==> config.mk <==
export PLATFORM = ihp-sg13g2
export DESIGN_NAME = mc_control
export DESIGN_NICKNAME = d
export VERILOG_FILES = /design/src/rtl/mc_pkg.sv /design/src/rtl/mc_alu_dec.sv /design/src/rtl/mc_control.sv
export SDC_FILE = /design/constraint.sdc
export NUM_CORES = 1
export LEC_CHECK = 0
export BUFFER_PORTS_ARGS = -buffer_cell sg13g2_buf_2
export CAP_MARGIN = 20
export CORE_AREA = 35 35 98 101
export DETAILED_ROUTE_END_ITERATION = 10
export DIE_AREA = 0 0 133 136
export SETUP_SLACK_MARGIN = 0.1
export SYNTH_ARGS = -nofsm -noshare
export SYNTH_HDL_FRONTEND = slang
export SYNTH_SLANG_ARGS = --single-unit
==> constraint.sdc <==
create_clock -name clk -period 1.82 [get_ports clk]
set_input_delay 0.364 -clock clk [delete_from_list [all_inputs] [get_ports clk]]
set_output_delay 0.364 -clock clk [all_outputs]
set_load 0.02 [all_outputs]
==> src/rtl/mc_pkg.sv <==
// Shared encodings for the multicycle controller: states, ALU ops, opcodes,
// funct codes and datapath mux selects.
package mc_pkg;

  localparam logic [3:0] S_FETCH    = 4'd0;
  localparam logic [3:0] S_DECODE   = 4'd1;
  localparam logic [3:0] S_EXEC_R   = 4'd2;
  localparam logic [3:0] S_EXEC_I   = 4'd3;
  localparam logic [3:0] S_MEM_ADDR = 4'd4;
  localparam logic [3:0] S_MEM_RD   = 4'd5;
  localparam logic [3:0] S_MEM_WB   = 4'd6;
  localparam logic [3:0] S_MEM_WR   = 4'd7;
  localparam logic [3:0] S_WB_R     = 4'd8;
  localparam logic [3:0] S_WB_I     = 4'd9;
  localparam logic [3:0] S_BRANCH   = 4'd10;
  localparam logic [3:0] S_JUMP     = 4'd11;
  localparam logic [3:0] S_HALT     = 4'd12;

  localparam logic [2:0] ALU_ADD = 3'd0;
  localparam logic [2:0] ALU_SUB = 3'd1;
  localparam logic [2:0] ALU_AND = 3'd2;
  localparam logic [2:0] ALU_OR  = 3'd3;
  localparam logic [2:0] ALU_SLT = 3'd4;
  localparam logic [2:0] ALU_LUI = 3'd5;

  localparam logic [5:0] OP_RTYPE = 6'b000000;
  localparam logic [5:0] OP_ADDI  = 6'b001000;
  localparam logic [5:0] OP_ANDI  = 6'b001100;
  localparam logic [5:0] OP_ORI   = 6'b001101;
  localparam logic [5:0] OP_LUI   = 6'b001111;
  localparam logic [5:0] OP_LW    = 6'b100011;
  localparam logic [5:0] OP_SW    = 6'b101011;
  localparam logic [5:0] OP_BEQ   = 6'b000100;
  localparam logic [5:0] OP_J     = 6'b000010;

  localparam logic [5:0] F_ADD = 6'b100000;
  localparam logic [5:0] F_SUB = 6'b100010;
  localparam logic [5:0] F_AND = 6'b100100;
  localparam logic [5:0] F_OR  = 6'b100101;
  localparam logic [5:0] F_SLT = 6'b101010;

  localparam logic [1:0] PC_SRC_ALU    = 2'd0;
  localparam logic [1:0] PC_SRC_ALUOUT = 2'd1;
  localparam logic [1:0] PC_SRC_JUMP   = 2'd2;

  localparam logic [1:0] SRCB_RT     = 2'd0;
  localparam logic [1:0] SRCB_FOUR   = 2'd1;
  localparam logic [1:0] SRCB_IMM    = 2'd2;
  localparam logic [1:0] SRCB_IMM_SH = 2'd3;

endpackage

==> src/rtl/mc_alu_dec.sv <==
// Opcode/funct decoder: ALU op for R-type and I-type, plus legality flags.
// Optional lui support is enabled with `MC_CONTROL_LUI_EN.
module mc_alu_dec
  import mc_pkg::*;
(
  input  logic [5:0] i_op,
  input  logic [5:0] i_funct,
  output logic [2:0] o_alu_op_r,
  output logic       o_illegal_funct,
  output logic [2:0] o_alu_op_i,
  output logic       o_expand_i,
  output logic       o_illegal_op
);

  // NOTE: every output gets a default before the case so no latch is inferred.
  always_comb begin
    o_alu_op_r      = ALU_ADD;
    o_illegal_funct = 1'b0;
    case (i_funct)
      F_ADD:   o_alu_op_r = ALU_ADD;
      F_SUB:   o_alu_op_r = ALU_SUB;
      F_AND:   o_alu_op_r = ALU_AND;
      F_OR:    o_alu_op_r = ALU_OR;
      F_SLT:   o_alu_op_r = ALU_SLT;
      default: o_illegal_funct = 1'b1;
    endcase
  end

  always_comb begin
    o_alu_op_i = ALU_ADD;
    o_expand_i = 1'b1;
    case (i_op)
      OP_ANDI: begin
        o_alu_op_i = ALU_AND;
        o_expand_i = 1'b0;
      end
      OP_ORI: begin
        o_alu_op_i = ALU_OR;
        o_expand_i = 1'b0;
      end
`ifdef MC_CONTROL_LUI_EN
      OP_LUI: begin
        o_alu_op_i = ALU_LUI;
        o_expand_i = 1'b0;
      end
`endif
      default: ;
    endcase
  end

  always_comb begin
    o_illegal_op = 1'b1;
    case (i_op)
      OP_RTYPE, OP_ADDI, OP_ANDI, OP_ORI,
      OP_LW, OP_SW, OP_BEQ, OP_J: o_illegal_op = 1'b0;
`ifdef MC_CONTROL_LUI_EN
      OP_LUI: o_illegal_op = 1'b0;
`endif
      default: ;
    endcase
  end

endmodule

==> src/rtl/mc_control.sv <==
// Multicycle MIPS-subset controller FSM; outputs decoded from state and op/funct.
// Define `MC_CONTROL_LUI_EN to make op 001111 (lui) legal.
module mc_control
  import mc_pkg::*;
#(
  parameter int ALU_OP_W        = 3,
  parameter int HALT_ON_ILLEGAL = 1
) (
  input  logic                clk,
  input  logic                rst,
  input  logic [5:0]          op,
  input  logic [5:0]          funct,
  input  logic                zero,
  output logic                pc_we,
  output logic                ir_we,
  output logic                rf_we,
  output logic                mem_we,
  output logic                expand,
  output logic                alu_src_a,
  output logic [1:0]          alu_src_b,
  output logic [ALU_OP_W-1:0] alu_op,
  output logic                reg_dst,
  output logic                mem_to_reg,
  output logic [1:0]          pc_src,
  output logic [3:0]          state_o,
  output logic                illegal
);

  logic [3:0] r_state;
  logic       r_illegal;
  logic [3:0] w_next_state;
  logic [3:0] w_trap_state;
  logic       w_set_illegal;

  logic [2:0] w_alu_op_r;
  logic [2:0] w_alu_op_i;
  logic       w_illegal_funct;
  logic       w_illegal_op;
  logic       w_expand_i;

  logic       w_pc_we, w_ir_we, w_rf_we, w_mem_we, w_expand;
  logic [2:0] w_alu_op;

  mc_alu_dec u_alu_dec (
    .i_op            (op),
    .i_funct         (funct),
    .o_alu_op_r      (w_alu_op_r),
    .o_illegal_funct (w_illegal_funct),
    .o_alu_op_i      (w_alu_op_i),
    .o_expand_i      (w_expand_i),
    .o_illegal_op    (w_illegal_op)
  );

  assign w_trap_state = (HALT_ON_ILLEGAL != 0) ? S_HALT : S_FETCH;

  always_comb begin
    w_next_state  = r_state;
    w_set_illegal = 1'b0;
    case (r_state)
      S_FETCH: w_next_state = S_DECODE;
      S_DECODE: begin
        if (w_illegal_op) begin
          w_set_illegal = 1'b1;
          w_next_state  = w_trap_state;
        end else begin
          case (op)
            OP_RTYPE:     w_next_state = S_EXEC_R;
            OP_LW, OP_SW: w_next_state = S_MEM_ADDR;
            OP_BEQ:       w_next_state = S_BRANCH;
            OP_J:         w_next_state = S_JUMP;
            default:      w_next_state = S_EXEC_I;
          endcase
        end
      end
      S_EXEC_R: begin
        if (w_illegal_funct) begin
          w_set_illegal = 1'b1;
          w_next_state  = w_trap_state;
        end else begin
          w_next_state = S_WB_R;
        end
      end
      S_EXEC_I:   w_next_state = S_WB_I;
      S_MEM_ADDR: w_next_state = (op == OP_SW) ? S_MEM_WR : S_MEM_RD;
      S_MEM_RD:   w_next_state = S_MEM_WB;
      S_MEM_WB, S_MEM_WR, S_WB_R, S_WB_I, S_BRANCH, S_JUMP:
                  w_next_state = S_FETCH;
      S_HALT:     w_next_state = S_HALT;
      default:    w_next_state = S_FETCH;
    endcase
  end

  // NOTE: sequential state uses non-blocking assignments only.
  always_ff @(posedge clk or posedge rst) begin
    if (rst) begin
      r_state   <= S_FETCH;
      r_illegal <= 1'b0;
    end else begin
      r_state <= w_next_state;
      if (w_set_illegal) r_illegal <= 1'b1;
    end
  end

  always_comb begin
    w_pc_we    = 1'b0;
    w_ir_we    = 1'b0;
    w_rf_we    = 1'b0;
    w_mem_we   = 1'b0;
    w_expand   = 1'b0;
    alu_src_a  = 1'b0;
    alu_src_b  = SRCB_RT;
    w_alu_op   = ALU_ADD;
    reg_dst    = 1'b0;
    mem_to_reg = 1'b0;
    pc_src     = PC_SRC_ALU;
    case (r_state)
      S_FETCH: begin
        w_ir_we   = 1'b1;
        w_pc_we   = 1'b1;
        alu_src_b = SRCB_FOUR;
      end
      S_DECODE: begin
        alu_src_b = SRCB_IMM_SH;
        w_expand  = 1'b1;
      end
      S_EXEC_R: begin
        alu_src_a = 1'b1;
        w_alu_op  = w_alu_op_r;
      end
      S_EXEC_I: begin
        alu_src_a = 1'b1;
        alu_src_b = SRCB_IMM;
        w_alu_op  = w_alu_op_i;
        w_expand  = w_expand_i;
      end
      S_MEM_ADDR: begin
        alu_src_a = 1'b1;
        alu_src_b = SRCB_IMM;
        w_expand  = 1'b1;
      end
      S_MEM_WB: begin
        w_rf_we    = 1'b1;
        mem_to_reg = 1'b1;
      end
      S_MEM_WR: w_mem_we = 1'b1;
      S_WB_R: begin
        w_rf_we = 1'b1;
        reg_dst = 1'b1;
      end
      S_WB_I: w_rf_we = 1'b1;
      S_BRANCH: begin
        alu_src_a = 1'b1;
        w_alu_op  = ALU_SUB;
        pc_src    = PC_SRC_ALUOUT;
        w_pc_we   = zero;
      end
      S_JUMP: begin
        pc_src  = PC_SRC_JUMP;
        w_pc_we = 1'b1;
      end
      default: ;
    endcase
  end

  // Reset is FETCH, so the FETCH enables must be masked while rst is held.
  assign pc_we   = w_pc_we  & ~rst;
  assign ir_we   = w_ir_we  & ~rst;
  assign rf_we   = w_rf_we  & ~rst;
  assign mem_we  = w_mem_we & ~rst;
  assign expand  = w_expand & ~rst;
  assign alu_op  = ALU_OP_W'(w_alu_op);
  assign state_o = r_state;
  assign illegal = r_illegal;

endmodule

==> results of run 1 <==
==> how the worst min path moves through the flow <==
| stage | start | slack, ns | endpoint |
|---|---|---|---|
| 6_report | illegal | 0.31 | illegal |
| 5_1_grt | illegal | 0.33 | illegal |
| 4_1_cts | illegal | 0.31 | illegal |
| 3_5_place_dp | illegal | 0.30 | illegal |
| 3_3_place_gp | illegal | 0.30 | illegal |
| 2_1_floorplan | illegal | 0.34 | illegal |
==> cells by family after synthesis <==
group	count (synthesis)	share of synthesized area
DFF	5	0.2228
and+or+nand+nor	53	0.4505
buffers and inverters	9	0.07426
muxes	3	0.04951
AOI/OAI and AO/OA	20	0.1897
xor gates and xnor gates	1	0.01320
==> power breakdown <==
| part | switching, W | internal, W |
|---|---|---|
| registers | 0.0000331 | 0.000207 |
| clock network | 0.0000270 | 0.0000339 |
| logic | 0.000290 | 0.000193 |
| total | 0.000351 | 0.000434 |
==> synthesized netlist by cell type <==
master	instances	area share
nand3b_1	1	0.012
dfrbpq_1	5	0.22
o21ai_1	9	0.074
nor3_1	5	0.041
nand2_1	3	0.020
buf_2	1	0.0083
nand2b_1	7	0.058
buf_8	1	0.021
inv_1	5	0.025
nor4_1	7	0.069
or2_1	6	0.050
and2_1	3	0.025
buf_4	1	0.013
a21oi_1	4	0.033
nor2b_1	3	0.025
mux2_1	3	0.050
nand2b_2	1	0.013
a22oi_1	1	0.0099
xnor2_1	1	0.013
nor3_2	1	0.015
nand3_1	1	0.0083
buf_1	1	0.0066
and4_1	1	0.013
a21o_1	4	0.046
a221oi_1	2	0.026
nor2_1	12	0.079
or3_1	2	0.023
==> routing by layer <==
layer | vias up | wire (um) | track usage
Metal1 | 400 | - | -
Metal2 | 346 | 1775 | 0.05882
Metal3 | 6 | 1729 | 0.04475
Metal4 | 0 | 13 | 0
Metal5 | - | 0 | 0
==> final cells by class <==
class / count / share of cell area
timing repair buffer: 38 / 0.2385
clock inverter: 1 / 0.003846
clock buffer: 3 / 0.01923
inverter: 5 / 0.01923
multi-input combinational: 77 / 0.5462
sequential: 5 / 0.1731
==> layout by cell type (no fill, tap or decap) <==
cell type	instances
nor4_1	7
o21ai_1	9
and4_1	1
and2_1	3
a22oi_1	1
nor3_1	5
nand3b_1	1
mux2_1	3
buf_2	37
nand3_1	1
nand2_1	3
a21o_1	4
a221oi_1	2
or2_1	6
nor2b_1	3
buf_1	4
or3_1	2
dfrbpq_1	5
a21oi_1	4
xnor2_1	1
inv_1	6
nor3_2	1
nand2b_2	1
nor2_1	12
nand2b_1	7
==> worst max-delay path: stages (launching register included) <==
cell	delay (ns)
dfrbpq_1	0.26
buf_1	0.17
nand2_1	0.12
nor4_1	0.17
a22oi_1	0.12
nand2b_1	0.06
buf_2	0.11
==> per-stage QoR <==
step / power [W] / std cells / worst slack [ns] / hold WS, ns
after global placement: 0.0007230 / 125 / 0.3366 / 0.3044
final: 0.0007850 / 129 / 0.3078 / 0.3094
after CTS: 0.0007911 / 129 / 0.2957 / 0.3144
after global routing: 0.0008459 / 129 / 0.1918 / 0.3348
after floorplan: 0.0005701 / 91 / 0.4665 / 0.3352
after detailed placement: 0.0007276 / 125 / 0.3172 / 0.3042
==> flip-flops by register name, summed over array words and instances, names as in the netlist <==
signal,flops
state_o,4
illegal,1
==> reports/qor.yml, run 1 <==
route:
  wl_per_cell_um: 27.26
  wl_um: 3517
  drc_errors: 0
  drt-initial-drc-count: 28
  ant_nets: 0
  drtPass1Iterations: 4
  vias: 752
  drt-vias-per-instance: 5.829
timing:
  slew_viol_final: 0
  rsz0062_at_grt: "no"
  fmax_mhz: 661.3
  setup_viol_count_final: 0
  period_needed_ns: 1.512
  slew_headroom: 0.9213
  hold_viol_final: 0
  drv_fanout: 0
  period_share: 0.8309
  fin_worst_skew_ns: 0.001271
  tns_ns: 0
  tightest_slew_ns: 0.1974
die:
  io_pins: 35
  die_w_um: 133
  row_count: 16
  initial_utilization: 0.2891
  die-height_um: 136
  tap_cells: 0
  dieArea_um2: 18090
  core_um2: 3803
place:
  place_area_um2: 1383
  dp_hpwl_um: 3087
  gp_congestion: 0.5441
  io_buffer_count: 34
grt:
  antenna_found_initial: 0
  grt_max_degree: 9
  grt_first_pass_wirelength_um: 5104
  grt_use_total: 0.02551
  gr-total-overflow: 0
  first_global_vias: 806
clock_network:
  ctsHoldBuffers: 0
  htreeDepth: 1
  cts_setup_buffers: 0
  post_cts_resized: 0
  clkTransAtPathRegs_ns: 0.04
  clock-sinks: 5
  root_buffer: "buf_2"
  clk_path_buf_depth: 2
  cts_made_buffers: 3
  cts_tree: "done"
  clk_latency_ns: 0.14
cells_and_area:
  area_growth_pct: 28.71
  fin_util: 0.3721
  final-seq-area_um2: 244.9
  nFillCells: 268
  multi_input_area_um2: 772.9
  stdcell_area_um2: 1415
  antenna_cells: 0
  drive_gt1_frac: 0.3023
  layout.nets: 145
synthesis:
  syn_inst: 91
  synth_nets: 106
  seq_area_frac_synth: 0.2228
  synth_area_um2: 1100
  synth_seq_cells: 5
  yosysWarnings: 1
  avgSynthCellArea_um2: 12.08
  yosysUniqueCellTypes: 27
setup_path:
  rrSetupSlack_ns: 0.86
  endpoint_kind: "output port"
  critical_path.startpoint: "state_o[1]"
  crit_path_start_kind: "register"
  cp.required_ns: 1.46
  crit_fanout: 7
  r2r-start: "state_o[0]"
  critPathCapture: "alu_op[0]"
  rr_worst_depth: 5
  reg2reg_to: "state_o[0]"
  crit_type: "reg -> out"
  worst-endpoint-arrival_ns: 1.15
hold_path:
  hold_depth: 2
  hold_class: "reg -> reg"
power:
  power_density_nw_per_um2: 554.7
  power.leakage_nw: 153.4
  peakVddDrop_uv: 2364
status:
  status: "completed"
flow_run:
  cap_viol_max_count: 0
Power figures use the tool's default switching activity.
==> run 2: changes to the inputs <==
==> constraint.sdc (replaced) <==
create_clock -name clk -period 1.5 [get_ports clk]
set_input_delay 0.3 -clock clk [delete_from_list [all_inputs] [get_ports clk]]
set_output_delay 0.3 -clock clk [all_outputs]
set_load 0.02 [all_outputs]
==> reports/qor.yml, run 2 (synthesis gave the netlist of run 1 again) <==
hold_path:
  hold_depth: 2
  hp-start: "illegal"
  hold_class: "reg -> reg"
  whs_endpoint: "illegal"
cells_and_area:
  layout.nets: 146
  area_growth_pct: 31.52
  stdcell_area_um2: 1446
  largest_reg_flops: 4
  fin_util: 0.3802
  layout_common_cells: "buf_2 (38), nor2_1 (12), o21ai_1 (9), nand2b_1 (7)"
  multi_input_area_um2: 794.7
  nFillCells: 265
  drive_gt1_frac: 0.3231
  layout_commonest_cell: "buf_2"
  antenna_cells: 0
  final-seq-area_um2: 244.9
timing:
  setup_viol_count_final: 0
  slew_headroom: 0.9106
  period_needed_ns: 1.316
  rsz0062_at_grt: "no"
  tightest_slew_ns: 0.2241
  period_share: 0.8774
  fin_worst_skew_ns: 0.002753
  fmax_mhz: 759.8
  slew_viol_final: 0
  hold_viol_final: 0
  drv_fanout: 0
  tns_ns: 0
clock_network:
  htreeDepth: 1
  clk_latency_ns: 0.14
  cts_tree: "done"
  clock-sinks: 5
  root_buffer: "buf_2"
  clkTransAtPathRegs_ns: 0.04
  clk_path_buf_depth: 2
  cts_setup_buffers: 0
  ctsHoldBuffers: 0
  cts_made_buffers: 3
die:
  tap_cells: 0
  dieArea_um2: 18090
  row_count: 16
  io_pins: 35
  core_um2: 3803
  die_w_um: 133
  die-height_um: 136
  initial_utilization: 0.2891
grt:
  antenna_found_initial: 0
  grt_first_pass_wirelength_um: 4917
  grt_max_degree: 9
  first_global_vias: 773
  grt_use_total: 0.02491
  gr-total-overflow: 0
place:
  gp_congestion: 0.5408
  place_area_um2: 1390
  dp_hpwl_um: 3094
  io_buffer_count: 34
setup_path:
  r2r-start: "state_o[0]"
  cp_cell_sequence: "buf_1 > inv_1 > nor3_1 > o21ai_1 > and2_1 > buf_2"
  crit_type: "reg -> out"
  worst-path-stages: 6
  rr_worst_depth: 5
  crit_fanout: 8
  cp.required_ns: 1.20
  slowest_delay_ns: 0.26
  crit_family: "buffers and inverters"
  worst-endpoint-arrival_ns: 1.02
  critical_path_buf_inv_count: 3
  reg2reg_to: "state_o[3]"
  endpoint_kind: "output port"
  crit_slowest_cell: "dfrbpq_1"
  crit_path_start_kind: "register"
  rrSetupSlack_ns: 0.54
route:
  vias: 780
  drc_errors: 0
  highest_layer: "Metal4"
  drt-initial-drc-count: 20
  drt-metal2-wl_um: 1677
  ant_nets: 0
  wl_um: 3470
  dr_wl_metal3_um: 1764
  wl_per_cell_um: 26.69
  drt-vias-per-instance: 6.000
  drtPass1Iterations: 4
  dr_wl_metal4_um: 28
power:
  power.leakage_nw: 151.8
  totalPowerFinal_w: 0.0009507
  peakVddDrop_uv: 1829
  power_density_nw_per_um2: 657.5
status:
  status: "completed"
flow_run:
  cap_viol_max_count: 0
run 2: repair_timing:
| action | CTS | global route |
|---|---|---|
| resized for setup | 0 | 3 |
| setup endpoints to repair | 0 | 3 |
| endpoints found under the hold margin | 0 | 0 |
run 2: how the worst max path moves through the flow:
stage | slack, ns | startpoint | end
3_5_place_dp | 0.20 | op[1] | expand
5_1_grt | 0.11 | state_o[1] | expand
4_1_cts | 0.17 | state_o[3] | alu_op[0]
3_3_place_gp | 0.20 | op[4] | alu_op[0]
6_report | 0.18 | state_o[1] | expand
2_1_floorplan | 0.21 | state_o[1] | rf_we
run 2: report_power, final:
group | total, W | internal (W) | switching [W]
logic | 0.000581 | 0.000237 | 0.000344
clock network | 0.0000725 | 0.0000411 | 0.0000313
registers | 0.000297 | 0.000252 | 0.0000455
total | 0.000951 | 0.000530 | 0.000421
run 2: area by class of cell:
class / count / area share
Clock buffer: 3 / 0.01882
Timing Repair Buffer: 39 / 0.2396
Clock inverter: 1 / 0.003764
Sequential cell: 5 / 0.1694
Inverter: 5 / 0.01882
Multi-Input combinational cell: 77 / 0.5496
run 2: per-layer routing:
layer	up-vias	GRT usage
Metal5	-	0
Metal4	0	0
Metal3	12	0.04495
Metal1	401	-
Metal2	367	0.05578
run 2: worst reg2reg max path, stage delays in order (launching register included):
cell      delay (ns)
dfrbpq_1        0.22
buf_1           0.14
inv_1           0.08
or3_1           0.17
or2_1           0.12
o21ai_1         0.10
run 2: metrics by stage:
step | hold WS [ns] | instances | setup slack, ns
floorplan | 0.3352 | 91 | 0.2105
global placement | 0.3076 | 126 | 0.2028
detailed placement | 0.3143 | 126 | 0.2027
CTS | 0.3247 | 130 | 0.1658
global route | 0.3496 | 130 | 0.1108
finish | 0.3232 | 130 | 0.1839
==> run 3: changes to the inputs <==
--- a/config.mk
+++ b/config.mk
@@ -10,6 +10,7 @@
 export CORE_AREA = 35 35 98 101
 export DETAILED_ROUTE_END_ITERATION = 10
 export DIE_AREA = 0 0 133 136
+export PLACE_DENSITY_LB_ADDON = 0.12
 export SETUP_SLACK_MARGIN = 0.1
 export SYNTH_ARGS = -nofsm -noshare
 export SYNTH_HDL_FRONTEND = slang
==> reports/qor.yml, run 3 (synthesis gave the netlist of run 1 again) <==
status:
  status: "completed"
clock_network:
  htreeDepth: 1
  clk_latency_ns: 0.14
  clkTransAtPathRegs_ns: 0.03
  cts_made_buffers: 3
  cts_setup_buffers: 0
  root_buffer: "buf_2"
  clk_path_buf_depth: 2
  clock-sinks: 5
  cts_tree: "done"
die:
  row_count: 16
  die_w_um: 133
  tap_cells: 0
  io_pins: 35
  dieArea_um2: 18090
  die-height_um: 136
  core_um2: 3803
  initial_utilization: 0.2891
setup_path:
  endpoint_kind: "output port"
  worst-endpoint-arrival_ns: 1.00
  crit_type: "in -> out"
  cp.required_ns: 1.20
  crit_fanout: 5
  crit_path_start_kind: "primary input"
cells_and_area:
  largest_reg_flops: 4
  layout.nets: 146
  layout_common_cells: "buf_2 (38), nor2_1 (12), o21ai_1 (9), nand2b_1 (7), inv_1 (6)"
  area_growth_pct: 32.01
  drive_gt1_frac: 0.3462
  antenna_cells: 0
  layout_commonest_cell: "buf_2"
route:
  vias: 741
  wl_um: 3539
  drc_errors: 0
  drt-initial-drc-count: 16
  dr_wl_metal4_um: 0
  drt-metal2-wl_um: 1776
  wl_per_cell_um: 27.22
  ant_nets: 0
  drtPass1Iterations: 4
  drt-vias-per-instance: 5.700
  highest_layer: "Metal3"
  dr_wl_metal3_um: 1763
grt:
  gr-total-overflow: 0
  grt_first_pass_wirelength_um: 5184
  grt_max_degree: 9
  first_global_vias: 801
  grt_use_total: 0.02612
  antenna_found_initial: 0
place:
  io_buffer_count: 34
  gp_congestion: 0.5069
  dp_hpwl_um: 3134
timing:
  tightest_slew_ns: 0.1909
  drv_fanout: 0
  fmax_mhz: 767.6
  period_needed_ns: 1.303
  rsz0062_at_grt: "no"
  whs_ns: 0.3079
  slew_headroom: 0.9239
  tns_ns: 0
  period_share: 0.8685
  hold_viol_final: 0
  setup_viol_count_final: 0
  slew_viol_final: 0
  fin_worst_skew_ns: 0.0009181
power:
  power_density_nw_per_um2: 658.9
  power.leakage_nw: 149.6
  peakVddDrop_uv: 4583
hold_path:
  hold_class: "reg -> reg"
flow_run:
  cap_viol_max_count: 0
==> run 3: power by group <==
part           internal [W]  switching (W)  total [W]
Clock             0.0000411      0.0000320  0.0000732
Combinational      0.000240       0.000331   0.000571
Sequential         0.000257      0.0000554   0.000312
Total              0.000538       0.000419   0.000956
==> run 3: final timing paths <==
| path | start | end | slack [ns] | cells past startpoint |
|---|---|---|---|---|
| max in group asynchronous | rst | illegal | 0.97 | 2 |
| min | illegal | illegal | 0.31 | 2 |
| max | op[1] | expand | 0.20 | 7 |
| min reg2reg | illegal | illegal | 0.31 | 2 |
| max reg2reg | state_o[0] | illegal | 0.53 | 5 |
| min in group asynchronous | rst | state_o[2] | 0.51 | 2 |
==> run 3: layout make-up <==
class / instances / area [um^2]
fillers: 270 / 2351
multi-input cells: 77 / 796.5
repair buffers: 39 / 346.6
flip-flops and latches: 5 / 248.6
clock buffers: 3 / 27.22
inverters: 5 / 27.22
clock inverters: 1 / 5.443
==> run 3: per-layer routing <==
metal / up-vias / GRT usage
Metal1: 401 / -
Metal2: 340 / 0.06136
Metal3: 0 / 0.04495
Metal4: 0 / 0
Metal5: - / 0
==> run 3: worst max-delay path, cell delays in order <==
cell	delay [ns]
buf_2	0.08
nand3b_1	0.14
buf_1	0.11
nor3_1	0.10
o21ai_1	0.08
and2_1	0.09
buf_2	0.10
==> run 3: timing repair <==
| item | CTS | global route |
|---|---|---|
| pin swaps | 0 | 1 |
| hold buffers | 0 | 0 |
| endpoints found under the hold margin | 0 | 0 |
| gates resized for setup | 2 | 4 |
| endpoints found under the setup margin | 1 | 2 |
==> run 3: metrics by stage <==
stage	setup slack, ns	total power [W]	util	std cells	area [um^2]
floorplan	0.2105	0.0006917	-	91	1100
global placement	0.1793	0.0008883	0.3655	126	1390
detailed placement	0.1636	0.0008843	0.3655	126	1390
CTS	0.1418	0.0009644	0.3798	130	1444
global route	0.1038	0.001031	0.3817	130	1452
finish	0.1972	0.0009563	0.3817	130	1452
